File: config.mk
export PLATFORM = ihp-sg13g2
export DESIGN_NAME = serial_byte_assembler
export DESIGN_NICKNAME = d
export VERILOG_FILES = /design/src/rtl/serial_byte_assembler.sv
export SDC_FILE = /design/constraint.sdc
export NUM_CORES = 1
export LEC_CHECK = 0
export BUFFER_PORTS_ARGS = -buffer_cell sg13g2_buf_2
export CAP_MARGIN = 25
export CORE_MARGIN = 20
export CORE_UTILIZATION = 45
export DETAILED_ROUTE_END_ITERATION = 10
export PLACE_DENSITY_LB_ADDON = 0.15
export SETUP_SLACK_MARGIN = 0.05
export SLEW_MARGIN = 15
export SYNTH_ARGS = -nofsm -noshare
export SYNTH_HDL_FRONTEND = slang
export SYNTH_SLANG_ARGS = --single-unit
export TNS_END_PERCENT = 50
File: constraint.sdc
create_clock -name i_clk -period 0.8 [get_ports i_clk]
set_input_delay 0.16 -clock i_clk [delete_from_list [all_inputs] [get_ports i_clk]]
set_output_delay 0.16 -clock i_clk [all_outputs]
set_load 0.01 [all_outputs]
File: src/rtl/serial_byte_assembler.sv
// serial_byte_assembler: collects a serial bit stream into WIDTH-bit words.
// Each finished word is handed to a separate output register that has a
// valid/ready handshake, so the next word can be assembled while the current
// one waits to be taken.
// Optional feature macro: PARITY_CHECK_EN. When it is defined, every frame
// carries one trailing even-parity bit. That bit is checked and reported on
// o_perr but is not stored in o_a.
module serial_byte_assembler #(
  parameter int WIDTH     = 8,
  parameter bit MSB_FIRST = 1'b0
) (
  input  logic             i_clk,
  input  logic             i_rst,
  input  logic             i_a,
  input  logic             i_a_vld,
  output logic             o_a_rdy,
  output logic [WIDTH-1:0] o_a,
  output logic             o_a_vld,
  input  logic             i_a_rdy,
  output logic             o_perr
);

`ifdef PARITY_CHECK_EN
  localparam int FRAME = WIDTH + 1;
`else
  localparam int FRAME = WIDTH;
`endif
  localparam int CW = $clog2(WIDTH + 2);
  localparam logic [CW-1:0] LAST   = CW'(FRAME - 1);
  localparam logic [CW-1:0] FULL   = CW'(FRAME);
  localparam logic [CW-1:0] DATA_N = CW'(WIDTH);

  typedef enum logic {SHIFT, STALL} state_t;

  state_t           state, state_nxt;
  logic [CW-1:0]    cnt;
  logic [WIDTH-1:0] sreg, sh_nxt;
  logic             accept, last, ld_shift, ld_stall, consume;

  assign accept  = o_a_rdy & i_a_vld;
  assign last    = accept & (cnt == LAST);
  assign consume = o_a_vld & i_a_rdy;

  // FSM state register
  always_ff @(posedge i_clk) begin
    if (i_rst) state <= SHIFT;
    else       state <= state_nxt;
  end

  // Next state, plus the strobes that load the output register.
  // ld_shift loads straight from the final frame bit.
  // ld_stall loads a word that was parked in the shift register.
  always_comb begin
    state_nxt = state;
    o_a_rdy   = 1'b0;
    ld_shift  = 1'b0;
    ld_stall  = 1'b0;
    case (state)
      SHIFT: begin
        o_a_rdy = 1'b1;
        if (i_a_vld && cnt == LAST) begin
          if (!o_a_vld || i_a_rdy) ld_shift  = 1'b1;
          else                     state_nxt = STALL;
        end
      end
      STALL: begin
        if (i_a_rdy) begin
          ld_stall  = 1'b1;
          state_nxt = SHIFT;
        end
      end
      default: state_nxt = SHIFT;
    endcase
  end

  // Shift-register value after taking i_a.
  // A parity bit (position >= WIDTH) leaves the data unchanged.
  always_comb begin
    sh_nxt = sreg;
    if (cnt < DATA_N) begin
      if (MSB_FIRST) sh_nxt = {sreg[WIDTH-2:0], i_a};
      else           sh_nxt = {i_a, sreg[WIDTH-1:1]};
    end
  end

  // Bit counter and shift register.
  // A completed frame that cannot be handed off is held with cnt == FULL.
  always_ff @(posedge i_clk) begin
    if (i_rst) begin
      cnt  <= '0;
      sreg <= '0;
    end else if (ld_stall || (accept && ld_shift)) begin
      cnt  <= '0;
      sreg <= '0;
    end else if (last) begin
      cnt  <= FULL;
      sreg <= sh_nxt;
    end else if (accept) begin
      cnt  <= cnt + CW'(1);
      sreg <= sh_nxt;
    end
  end

  // Output register: a load takes priority over the consume clear
  always_ff @(posedge i_clk) begin
    if (i_rst) begin
      o_a     <= '0;
      o_a_vld <= 1'b0;
    end else if (ld_shift) begin
      o_a     <= sh_nxt;
      o_a_vld <= 1'b1;
    end else if (ld_stall) begin
      o_a     <= sreg;
      o_a_vld <= 1'b1;
    end else if (consume) begin
      o_a_vld <= 1'b0;
    end
  end

`ifdef PARITY_CHECK_EN
  logic par, perr_q;

  // par is the running XOR of every accepted bit in the current frame.
  // The trailing parity bit is included, so an even-parity frame XORs to 0.
  always_ff @(posedge i_clk) begin
    if (i_rst) begin
      par    <= 1'b0;
      perr_q <= 1'b0;
    end else begin
      if (ld_stall || (accept && ld_shift)) par <= 1'b0;
      else if (accept)                      par <= par ^ i_a;
      if (ld_shift)      perr_q <= par ^ i_a;
      else if (ld_stall) perr_q <= par;
      else if (consume)  perr_q <= 1'b0;
    end
  end

  assign o_perr = perr_q;
`else
  assign o_perr = 1'b0;
`endif

endmodule

==> results of run 1 <==
-- per-layer routing --
metal,global-route usage,up-vias
Metal1,-,440
Metal2,0.107,293
Metal3,0.0663,14
Metal4,0,0
Metal5,0,-
-- per-stage QoR --
stage | utilization | instance area (um2) | cells
6_report | 0.585 | 2510 | 158
5_1_grt | 0.585 | 2510 | 158
4_1_cts | 0.582 | 2490 | 158
3_5_place_dp | 0.567 | 2430 | 151
3_3_place_gp | 0.567 | 2430 | 151
2_1_floorplan | - | 2190 | 122
-- final cells by class --
cell class              count  area (um2)
clock buffers               5        45.4
repair buffers             35         318
inverters                   2        10.9
fillers                   239        1780
tie cells                  23         167
multi-input cells          69         876
clock inverters             2        10.9
flip-flops and latches     22        1080
-- cells in the mapped netlist, types with 2 or more instances --
master	count
and2_1	3
buf_1	2
buf_2	2
dfrbpq_1	22
inv_1	2
mux2_1	25
nand2_1	4
nand2b_1	2
nand3_1	2
nand4_1	2
nor2_1	6
nor2b_1	17
xor2_1	2
-- report_power, final --
| group | switching [W] | internal [W] | total (W) |
|---|---|---|---|
| clock | 0.000239 | 0.000133 | 0.000372 |
| sequential | 0.0000126 | 0.00152 | 0.00153 |
| combinational | 0.0000685 | 0.0000766 | 0.000145 |
-- critical path, cell delays in order, from the launching register on --
cell and delay (ps):
dfrbpq_1 200, and2_2 120, nand4_1 110, buf_4 130
mux2_1 140, nor2b_2 100
-- worst max-delay path by stage --
| stage | startpoint | endpoint | slack (ps) | cells past startpoint |
|---|---|---|---|---|
| floorplan | i_a_vld | o_a[0]$_SDFFE_PP0P_ | -80 | 5 |
| global placement | i_a_vld | o_a[5]$_SDFFE_PP0P_ | -150 | 6 |
| detailed placement | i_a_vld | o_a[5]$_SDFFE_PP0P_ | -160 | 6 |
| CTS | cnt[2]$_SDFFE_PP0P_ | sreg[5]$_SDFFE_PP0P_ | -140 | 6 |
| global route | cnt[2]$_SDFFE_PP0P_ | sreg[5]$_SDFFE_PP0P_ | -220 | 6 |
| finish | cnt[1]$_SDFFE_PP0P_ | o_a[5]$_SDFFE_PP0P_ | -140 | 5 |
-- cell families (layout without fill, tap and decap cells) --
| logic type | after synthesis | after routing | synth area share |
|---|---|---|---|
| AOI/OAI and AO/OA | 3 | 3 | 0.0143 |
| xor gates and xnor gates | 3 | 3 | 0.0214 |
| buffers and inverters | 8 | 44 | 0.0401 |
| DFF | 22 | 22 | 0.530 |
| muxes | 25 | 25 | 0.223 |
| other | 2 | 23 | 0.00714 |
| and+or+nand+nor | 38 | 38 | 0.164 |
-- what timing repair did --
item,CTS,global route
cloned,0,0
gates resized for setup,3,4
setup buffers,0,0
endpoints found under the setup margin,24,24
pin swaps,4,2
-- sequential cells by signal, indices dropped and copies added (netlist names) --
register / count
sreg: 8
o_a_vld: 1
state: 1
cnt: 4
o_a: 8
==> flow_summary.toml, run 1 <==
[timing]
fmax_mhz = 1070
slew-limit-headroom = 0.950
final_total_negative_setup_slack_ps = -2230
fin_hold_ws_ps = 209
hold_viol = 0
final.setup.worst_slack_ps = -137
timing.final.setup_violations = 21
fanout_violations = 0
timing.final.crit_share = 1.17
drv_slew = 0
finalWorstPathRequiredPeriod_ps = 937
clock_skew_ps = 15.7
tightestPinTransition_ps = 126
rsz0062_at_grt = "yes"

[cells_and_area]
area_growth_pct = 23.3
most-common-layout-cells = "mux2_1, buf_2, tiehi, dfrbpq_1, nor2b_1"
antenna-diode-count = 0
nets = 163
post_route_cells_drive_above_1_share = 0.222
mostFrequentLayoutCell = "mux2_1"

[logic_synthesis]
syn_area_um2 = 2030
seq_area_frac_synth = 0.530
synthesis.area_per_instance_um2 = 20.1
post_synth_num_cell_types = 23
cell_types_with_the_largest_area_share_after_synthesis = "dfrbpq_1, mux2_1, nor2b_1"
yosys.area.top_type_share = 0.530
synth_cells = 101
yosys_most_used_dff = "dfrbpq_1"
synth-seq-cells = 22
synth_top_cell_by_area = "dfrbpq_1"
number_of_synthesis_warnings = 1

[status]
run_status = "finished, violations left"
violations = "setup timing"

[setup_path]
crit_fanout = 8
ff2ff_setup_slack_ps = -140
crit_path_end_kind = "flop"
crit-reg2reg-launch = "cnt[1]$_SDFFE_PP0P_"
crit_arrival_ps = 1020
critical_path_class = "flop to flop"
critPathRequiredTime_ps = 880
cp-start-kind = "flop"
number_of_cells_traversed_by_the_worst_register_to_register_path = 5
worstReg2RegEnd = "o_a[5]$_SDFFE_PP0P_"

[run]
maxCapViolations = 0

[power_and_ir_drop]
p_total_w = 0.00205
pwr_density_cell_nw_per_um2 = 817
worst_ir_drop_vdd_mv = 6.50
leakagePower_nw = 121

[floorplan]
core_area_um2 = 4290
start_util = 0.474
ioPinCount = 16
die_y_um = 107
rows = 17
die_w_um = 107
fp.dieArea_um2 = 11500
well_tap_count = 0

[hold_path]
whs_endpoint = "o_a[7]$_SDFFE_PP0P_"
worstHoldPathCells = 3
worstHoldPathType = "input port to flop"
worst_hold_startpoint = "i_a"

[place]
dp_worst_setup_slack_ps = -165
detailed_place_hpwl_um = 2320
gp_congestion = 0.488
place.port_buffers = 14

[routing]
route.detailed.drc = 0
routedLengthmetal2_um = 1770
top_layer_used = "Metal4"
number_of_drc_markers_after_the_initial_detailed_route_iteration = 50
dr.pass1.iters = 4
vias_after_detailed_routing = 747
routed_wl_um = 3040
detail-route-antenna-nets = 0
wire_length_per_cell_um = 19.2
metal4RoutedLength_um = 37
metal3WireLength_um = 1230
via_per_inst = 4.73

[cts]
clock_tree_from_tritoncts = "done"
cts_buffers = 5
numClockSinks = 22
worst_skew_pair_latency_ps = 210
cts.htree.levels = 2
clock-root-buffer = "buf_2"
path_clk_slew_ps = 80
clockBufferDepth = 2
cts_hold_bufs = 0

[global_routing]
first_pass_grt_wire_length_um = 5100
groute.usage.overall = 0.0422
first_global_vias = 848
grt_start_max_net_pins = 9
gr-total-overflow = 0
grt_antenna_before_repair = 0
No activity file was read; power rests on OpenSTA's default activity.
==> inputs of run 2 (changes only) <==
MAX_ROUTING_LAYER = Metal4   (was default)
==> run 2 against run 1 <==
- the run still ends with setup timing unresolved
- first-iteration DRC count rose by 10%
- critical endpoint unchanged
- critical path type unchanged
- critical path depth did not move
- sequential power barely moved
- total power fell by 0.18%
==> flow_summary.toml, run 2 (synthesis gave the netlist of run 1 again) <==
[cts]
cts_buffers = 5
path_clk_slew_ps = 80
clockBufferDepth = 2
numClockSinks = 22
worst_skew_pair_latency_ps = 210
clock-root-buffer = "buf_2"
clock_tree_from_tritoncts = "done"
setup_fix_buffers_added_after_clock_tree_synthesis = 0
cts.htree.levels = 2
cts_hold_bufs = 0

[timing]
final_total_negative_setup_slack_ps = -2250
tightestPinTransition_ps = 123
fmax_mhz = 1070
fanout_violations = 0
drv_slew = 0
finalWorstPathRequiredPeriod_ps = 939
final.setup.worst_slack_ps = -139
rsz0062_at_grt = "yes"
clock_skew_ps = 15.2
timing.final.crit_share = 1.17
slew-limit-headroom = 0.951
timing.final.setup_violations = 21
hold_viol = 0

[power_and_ir_drop]
p_sw_w = 0.000319
pwr_density_cell_nw_per_um2 = 819
clock_power_share = 0.182
power.share.switching = 0.156
p_total_w = 0.00205
share_comb_of_total_power = 0.069
worst_ir_drop_vdd_mv = 6.50
cellInternalPower_w = 0.00173
leakagePower_nw = 122
pwr-share-seq = 0.749

[setup_path]
crit-reg2reg-launch = "cnt[1]$_SDFFE_PP0P_"
path_cells = "and2_2 > nand4_1 > buf_4 > mux2_1 > nor2b_2"
cpPeakStageDelay_ps = 200
timing.critical_path.max_delay_family = "simple AND/OR/NAND/NOR gates"
cp-start-kind = "flop"
crit_fanout = 8
ff2ff_setup_slack_ps = -140
crit_arrival_ps = 1020
number_of_cells_traversed_by_the_worst_register_to_register_path = 5
critical_path.startpoint = "cnt[1]$_SDFFE_PP0P_"
critical_path_class = "flop to flop"
crit_path_end_kind = "flop"
critPathRequiredTime_ps = 880
worst-path-buf-inv = 1
cpMaxStageDelayCell = "dfrbpq_1"
worstReg2RegEnd = "o_a[5]$_SDFFE_PP0P_"

[cells_and_area]
layout.filler_cells = 238
final_core_utilization = 0.583
final_design_area_no_fill_um2 = 2500
nets = 163
antenna-diode-count = 0
largestRegisters = "o_a x8, sreg x8, cnt x4"
post_route_cells_drive_above_1_share = 0.215
area_growth_pct = 22.8
most-common-layout-cells = "mux2_1, buf_2, tiehi, dfrbpq_1, nor2b_1"
seq_area_um2 = 1080
multi_input_comb_area_um2 = 873

[status]
run_status = "finished, violations left"
violations = "setup timing"

[hold_path]
worstHoldPathType = "input port to flop"
worstHoldPathCells = 3
whs_endpoint = "o_a[7]$_SDFFE_PP0P_"
worst_hold_startpoint = "i_a"

[global_routing]
grt_use_metal2 = 0.107
grtUsagemetal4 = 0
groute.layer.metal3.usage = 0.0663
first_pass_grt_wire_length_um = 5110
groute.usage.overall = 0.0588
grt-busiest-layer = "Metal2"
gr-total-overflow = 0
first_global_vias = 857
grt_start_max_net_pins = 9
grt_antenna_before_repair = 0

[routing]
wire_length_per_cell_um = 19.1
vias_after_detailed_routing = 752
number_of_drc_markers_after_the_initial_detailed_route_iteration = 55
route.detailed.drc = 0
dr.pass1.iters = 4
routed_wl_um = 3020
via_per_inst = 4.76
detail-route-antenna-nets = 0

[run]
maxCapViolations = 0

[place]
placement.cell_area_um2 = 2430
detailed_place_hpwl_um = 2320
gp_congestion = 0.601
dp_worst_setup_slack_ps = -165
place.port_buffers = 14

[floorplan]
die_y_um = 107
fp.dieArea_um2 = 11500
die_w_um = 107
rows = 17
ioPinCount = 16
well_tap_count = 0
start_util = 0.474
core_area_um2 = 4290
[run 2: cell types whose count changed in the layout (fill, tap and decap cells not counted)]
cell | previous run | this run
nor2_1 | 4 | 5
nor2_2 | 2 | 1
buf_4 | 4 | 3
buf_2 | 24 | 25
[run 2: worst max-delay path by stage]
| stage | slack [ps] | cells after the start | endpoint |
|---|---|---|---|
| 6_report | -140 | 5 | o_a[5]$_SDFFE_PP0P_ |
| 5_1_grt | -220 | 6 | sreg[5]$_SDFFE_PP0P_ |
| 4_1_cts | -140 | 6 | sreg[5]$_SDFFE_PP0P_ |
| 3_5_place_dp | -160 | 6 | o_a[5]$_SDFFE_PP0P_ |
| 3_3_place_gp | -150 | 6 | o_a[5]$_SDFFE_PP0P_ |
| 2_1_floorplan | -80 | 5 | o_a[0]$_SDFFE_PP0P_ |
[run 2: layout make-up]
class / instances / share of cell area
Sequential cell: 22 / 0.432
Multi-Input combinational cell: 69 / 0.349
Timing Repair Buffer: 35 / 0.125
Tie cell: 23 / 0.0668
Clock buffer: 5 / 0.0182
Clock inverter: 2 / 0.00436
Inverter: 2 / 0.00436
[run 2: metrics by stage]
stage,hold slack (ps),instances
after floorplan,282,122
after detailed placement,388,151
after CTS,194,158
after global placement,377,151
after global routing,185,158
final,210,158
[run 2: power by group through the flow]
stage / Sequential (W) / Clock [W] / Combinational, W
after global placement: 0.00156 / 0 / 0.000136
after detailed placement: 0.00156 / 0 / 0.000137
after CTS: 0.00153 / 0.000392 / 0.000140
final: 0.00153 / 0.000371 / 0.000142
after floorplan: 0.00156 / 0 / 0.0000951
after global routing: 0.00153 / 0.000431 / 0.000158
[run 2: timing repair]
action	4_1_cts	5_1_grt
endpoints found under the setup margin	24	24
pin swaps	4	1
resized for setup	3	2
[run 2: tightest hold or removal path, cell delays in order]
cell	delay, ps
buf_2	60
mux2_1	110
nor2b_1	70
[run 2: metal layers]
layer	wire length, um	vias to the layer above
Metal3	1240	10
Metal5	0	-
Metal1	-	440
Metal4	42	0
Metal2	1740	302
==> inputs of run 3 (changes only) <==
ABC_AREA = 1   (was default)
==> run 3 against run 2 <==
- the run still ends with setup timing unresolved
- die area increased by 7.9%
- wire length is 34% higher
- utilization increased by 3.8 points
- critical path type unchanged
- largest cell class unchanged
- highest routed layer unchanged
==> flow_summary.toml, run 3 <==
[setup_path]
crit_fanout = 8
critPathRequiredTime_ps = 870
number_of_cells_traversed_by_the_worst_register_to_register_path = 6
path_cells = "nor2_2 > buf_1 > inv_1 > buf_8 > o21ai_1 > nor2b_1"
critical_path_class = "flop to flop"
crit_path_end_kind = "flop"
worst-path-buf-inv = 3
cpPeakStageDelay_ps = 200
crit_arrival_ps = 970
timing.critical_path.max_delay_family = "buffers and inverters"
cp.depth = 6
cp-start-kind = "flop"
cpMaxStageDelayCell = "dfrbpq_2"

[timing]
slew-limit-headroom = 0.941
fmax_mhz = 1110
tightestPinTransition_ps = 148
fanout_violations = 0
fin_hold_ws_ps = 100
drv_slew = 0
hold_viol = 0
timing.final.crit_share = 1.13
finalWorstPathRequiredPeriod_ps = 904
clock_skew_ps = 2.33
final_total_negative_setup_slack_ps = -1990
rsz0062_at_grt = "yes"
final.setup.worst_slack_ps = -104
timing.final.setup_violations = 23

[hold_path]
worstHoldPathCells = 2
worstHoldPathType = "input port to flop"

[floorplan]
start_util = 0.474
ioPinCount = 16
die_y_um = 111
well_tap_count = 0
die_w_um = 111
core_area_um2 = 4830
fp.dieArea_um2 = 12400
rows = 18

[power_and_ir_drop]
pwr_density_cell_nw_per_um2 = 717
leakagePower_nw = 129
p_total_w = 0.00215
worst_ir_drop_vdd_mv = 9.40

[logic_synthesis]
synth_top_cell_by_area = "dfrbpq_1"
synthesis.area_per_instance_um2 = 14.4
synth_cells = 159
yosys_most_used_dff = "dfrbpq_1"
yosys.area.top_type_share = 0.470
synth_most_common_cell = "nand2_1"
seq_area_frac_synth = 0.470
post_synth_num_cell_types = 24
synth-seq-cells = 22
cell_types_with_the_largest_area_share_after_synthesis = "dfrbpq_1, nand2_1, nand3_1"
synth_top_cells_by_count = "nand2_1, dfrbpq_1, nand3_1, a21oi_1, inv_1"
syn_area_um2 = 2290
number_of_synthesis_warnings = 1

[cts]
path_clk_slew_ps = 40
cts.htree.levels = 2
cts_hold_bufs = 0
numClockSinks = 22
cts_buffers = 5
clock-root-buffer = "buf_4"
clockBufferDepth = 2
clock_tree_from_tritoncts = "done"
worst_skew_pair_latency_ps = 190

[cells_and_area]
post_route_cells_drive_above_1_share = 0.248
antenna-diode-count = 0
largestRegisters = "o_a x8, sreg x8, cnt x4"
most-common-layout-cells = "nand2_1, buf_1, tiehi, buf_2, nand3_1"
nets = 239
area_growth_pct = 31.0
final_design_area_no_fill_um2 = 3000
mostFrequentLayoutCell = "nand2_1"

[routing]
detail-route-antenna-nets = 0
vias_after_detailed_routing = 1179
route.detailed.drc = 0
wire_length_per_cell_um = 17.3
via_per_inst = 5.04
number_of_drc_markers_after_the_initial_detailed_route_iteration = 129
dr.pass1.iters = 4
routed_wl_um = 4060

[status]
run_status = "finished, violations left"
violations = "setup timing"

[global_routing]
first_global_vias = 1174
grt_antenna_before_repair = 0
groute.usage.overall = 0.0678
first_pass_grt_wire_length_um = 6750
grt_start_max_net_pins = 9
gr-total-overflow = 0

[place]
gp_congestion = 0.571
placement.cell_area_um2 = 2790
place.port_buffers = 14
detailed_place_hpwl_um = 3080

[run]
maxCapViolations = 0
run 3: cell families after synthesis:
family	synth area share
buf+inv	0.0839
other cells	0.00633
simple gates	0.341
compound gates	0.0855
flops	0.470
xor+xnor	0.0127
run 3: what timing repair did:
action,in CTS,in global routing
endpoints found under the setup margin,23,23
setup buffers,4,4
endpoints found under the hold margin,0,0
pin swaps,5,7
gates resized for setup,4,11
run 3: layout make-up:
class                           count  area (um2)
Fill cell                         265        1830
Multi-Input combinational cell    114        1050
Timing Repair Buffer               55         544
Tie cell                           23         167
Clock buffer                        5        72.6
Inverter                           13        72.6
Clock inverter                      2        10.9
Sequential cell                    22        1090
run 3: path summary, 6_finish.rpt:
| path | start | end | slack (ps) |
|---|---|---|---|
| worst max-delay path | state$_SDFF_PP0_ | sreg[3]$_SDFFE_PP0P_ | -100 |
| worst min-delay path | i_rst | state$_SDFF_PP0_ | 100 |
| worst max register to register | state$_SDFF_PP0_ | sreg[3]$_SDFFE_PP0P_ | -100 |
| worst min register to register | o_a[4]$_SDFFE_PP0P_ | o_a[4]$_SDFFE_PP0P_ | 300 |
run 3: power by group:
group / switching, W / internal [W] / total, W
registers: 0.0000136 / 0.00152 / 0.00153
logic: 0.0000740 / 0.0000701 / 0.000144
clock network: 0.000241 / 0.000238 / 0.000479
run 3: through the flow:
stage / std cells / setup slack [ps] / util
floorplan: 180 / -47.4 / -
global placement: 219 / -132 / 0.577
detailed placement: 219 / -142 / 0.577
CTS: 230 / -95.8 / 0.605
global route: 234 / -181 / 0.621
finish: 234 / -104 / 0.621
run 3: worst reg2reg max path, delay by kind of cell (launching register included):
| family | cells | stage delay [ps] |
|---|---|---|
| AND/OR/NAND/NOR | 2 | 200 |
| flip-flops | 1 | 200 |
| AO/OA/AOI/OAI | 1 | 110 |
| buffers and inverters | 3 | 270 |
run 3: layer usage:
metal,global-route usage,up-vias,wire length (um)
Metal1,-,663,-
Metal2,0.136,492,2300
Metal3,0.0675,24,1630
Metal4,0,0,127
Metal5,-,-,0
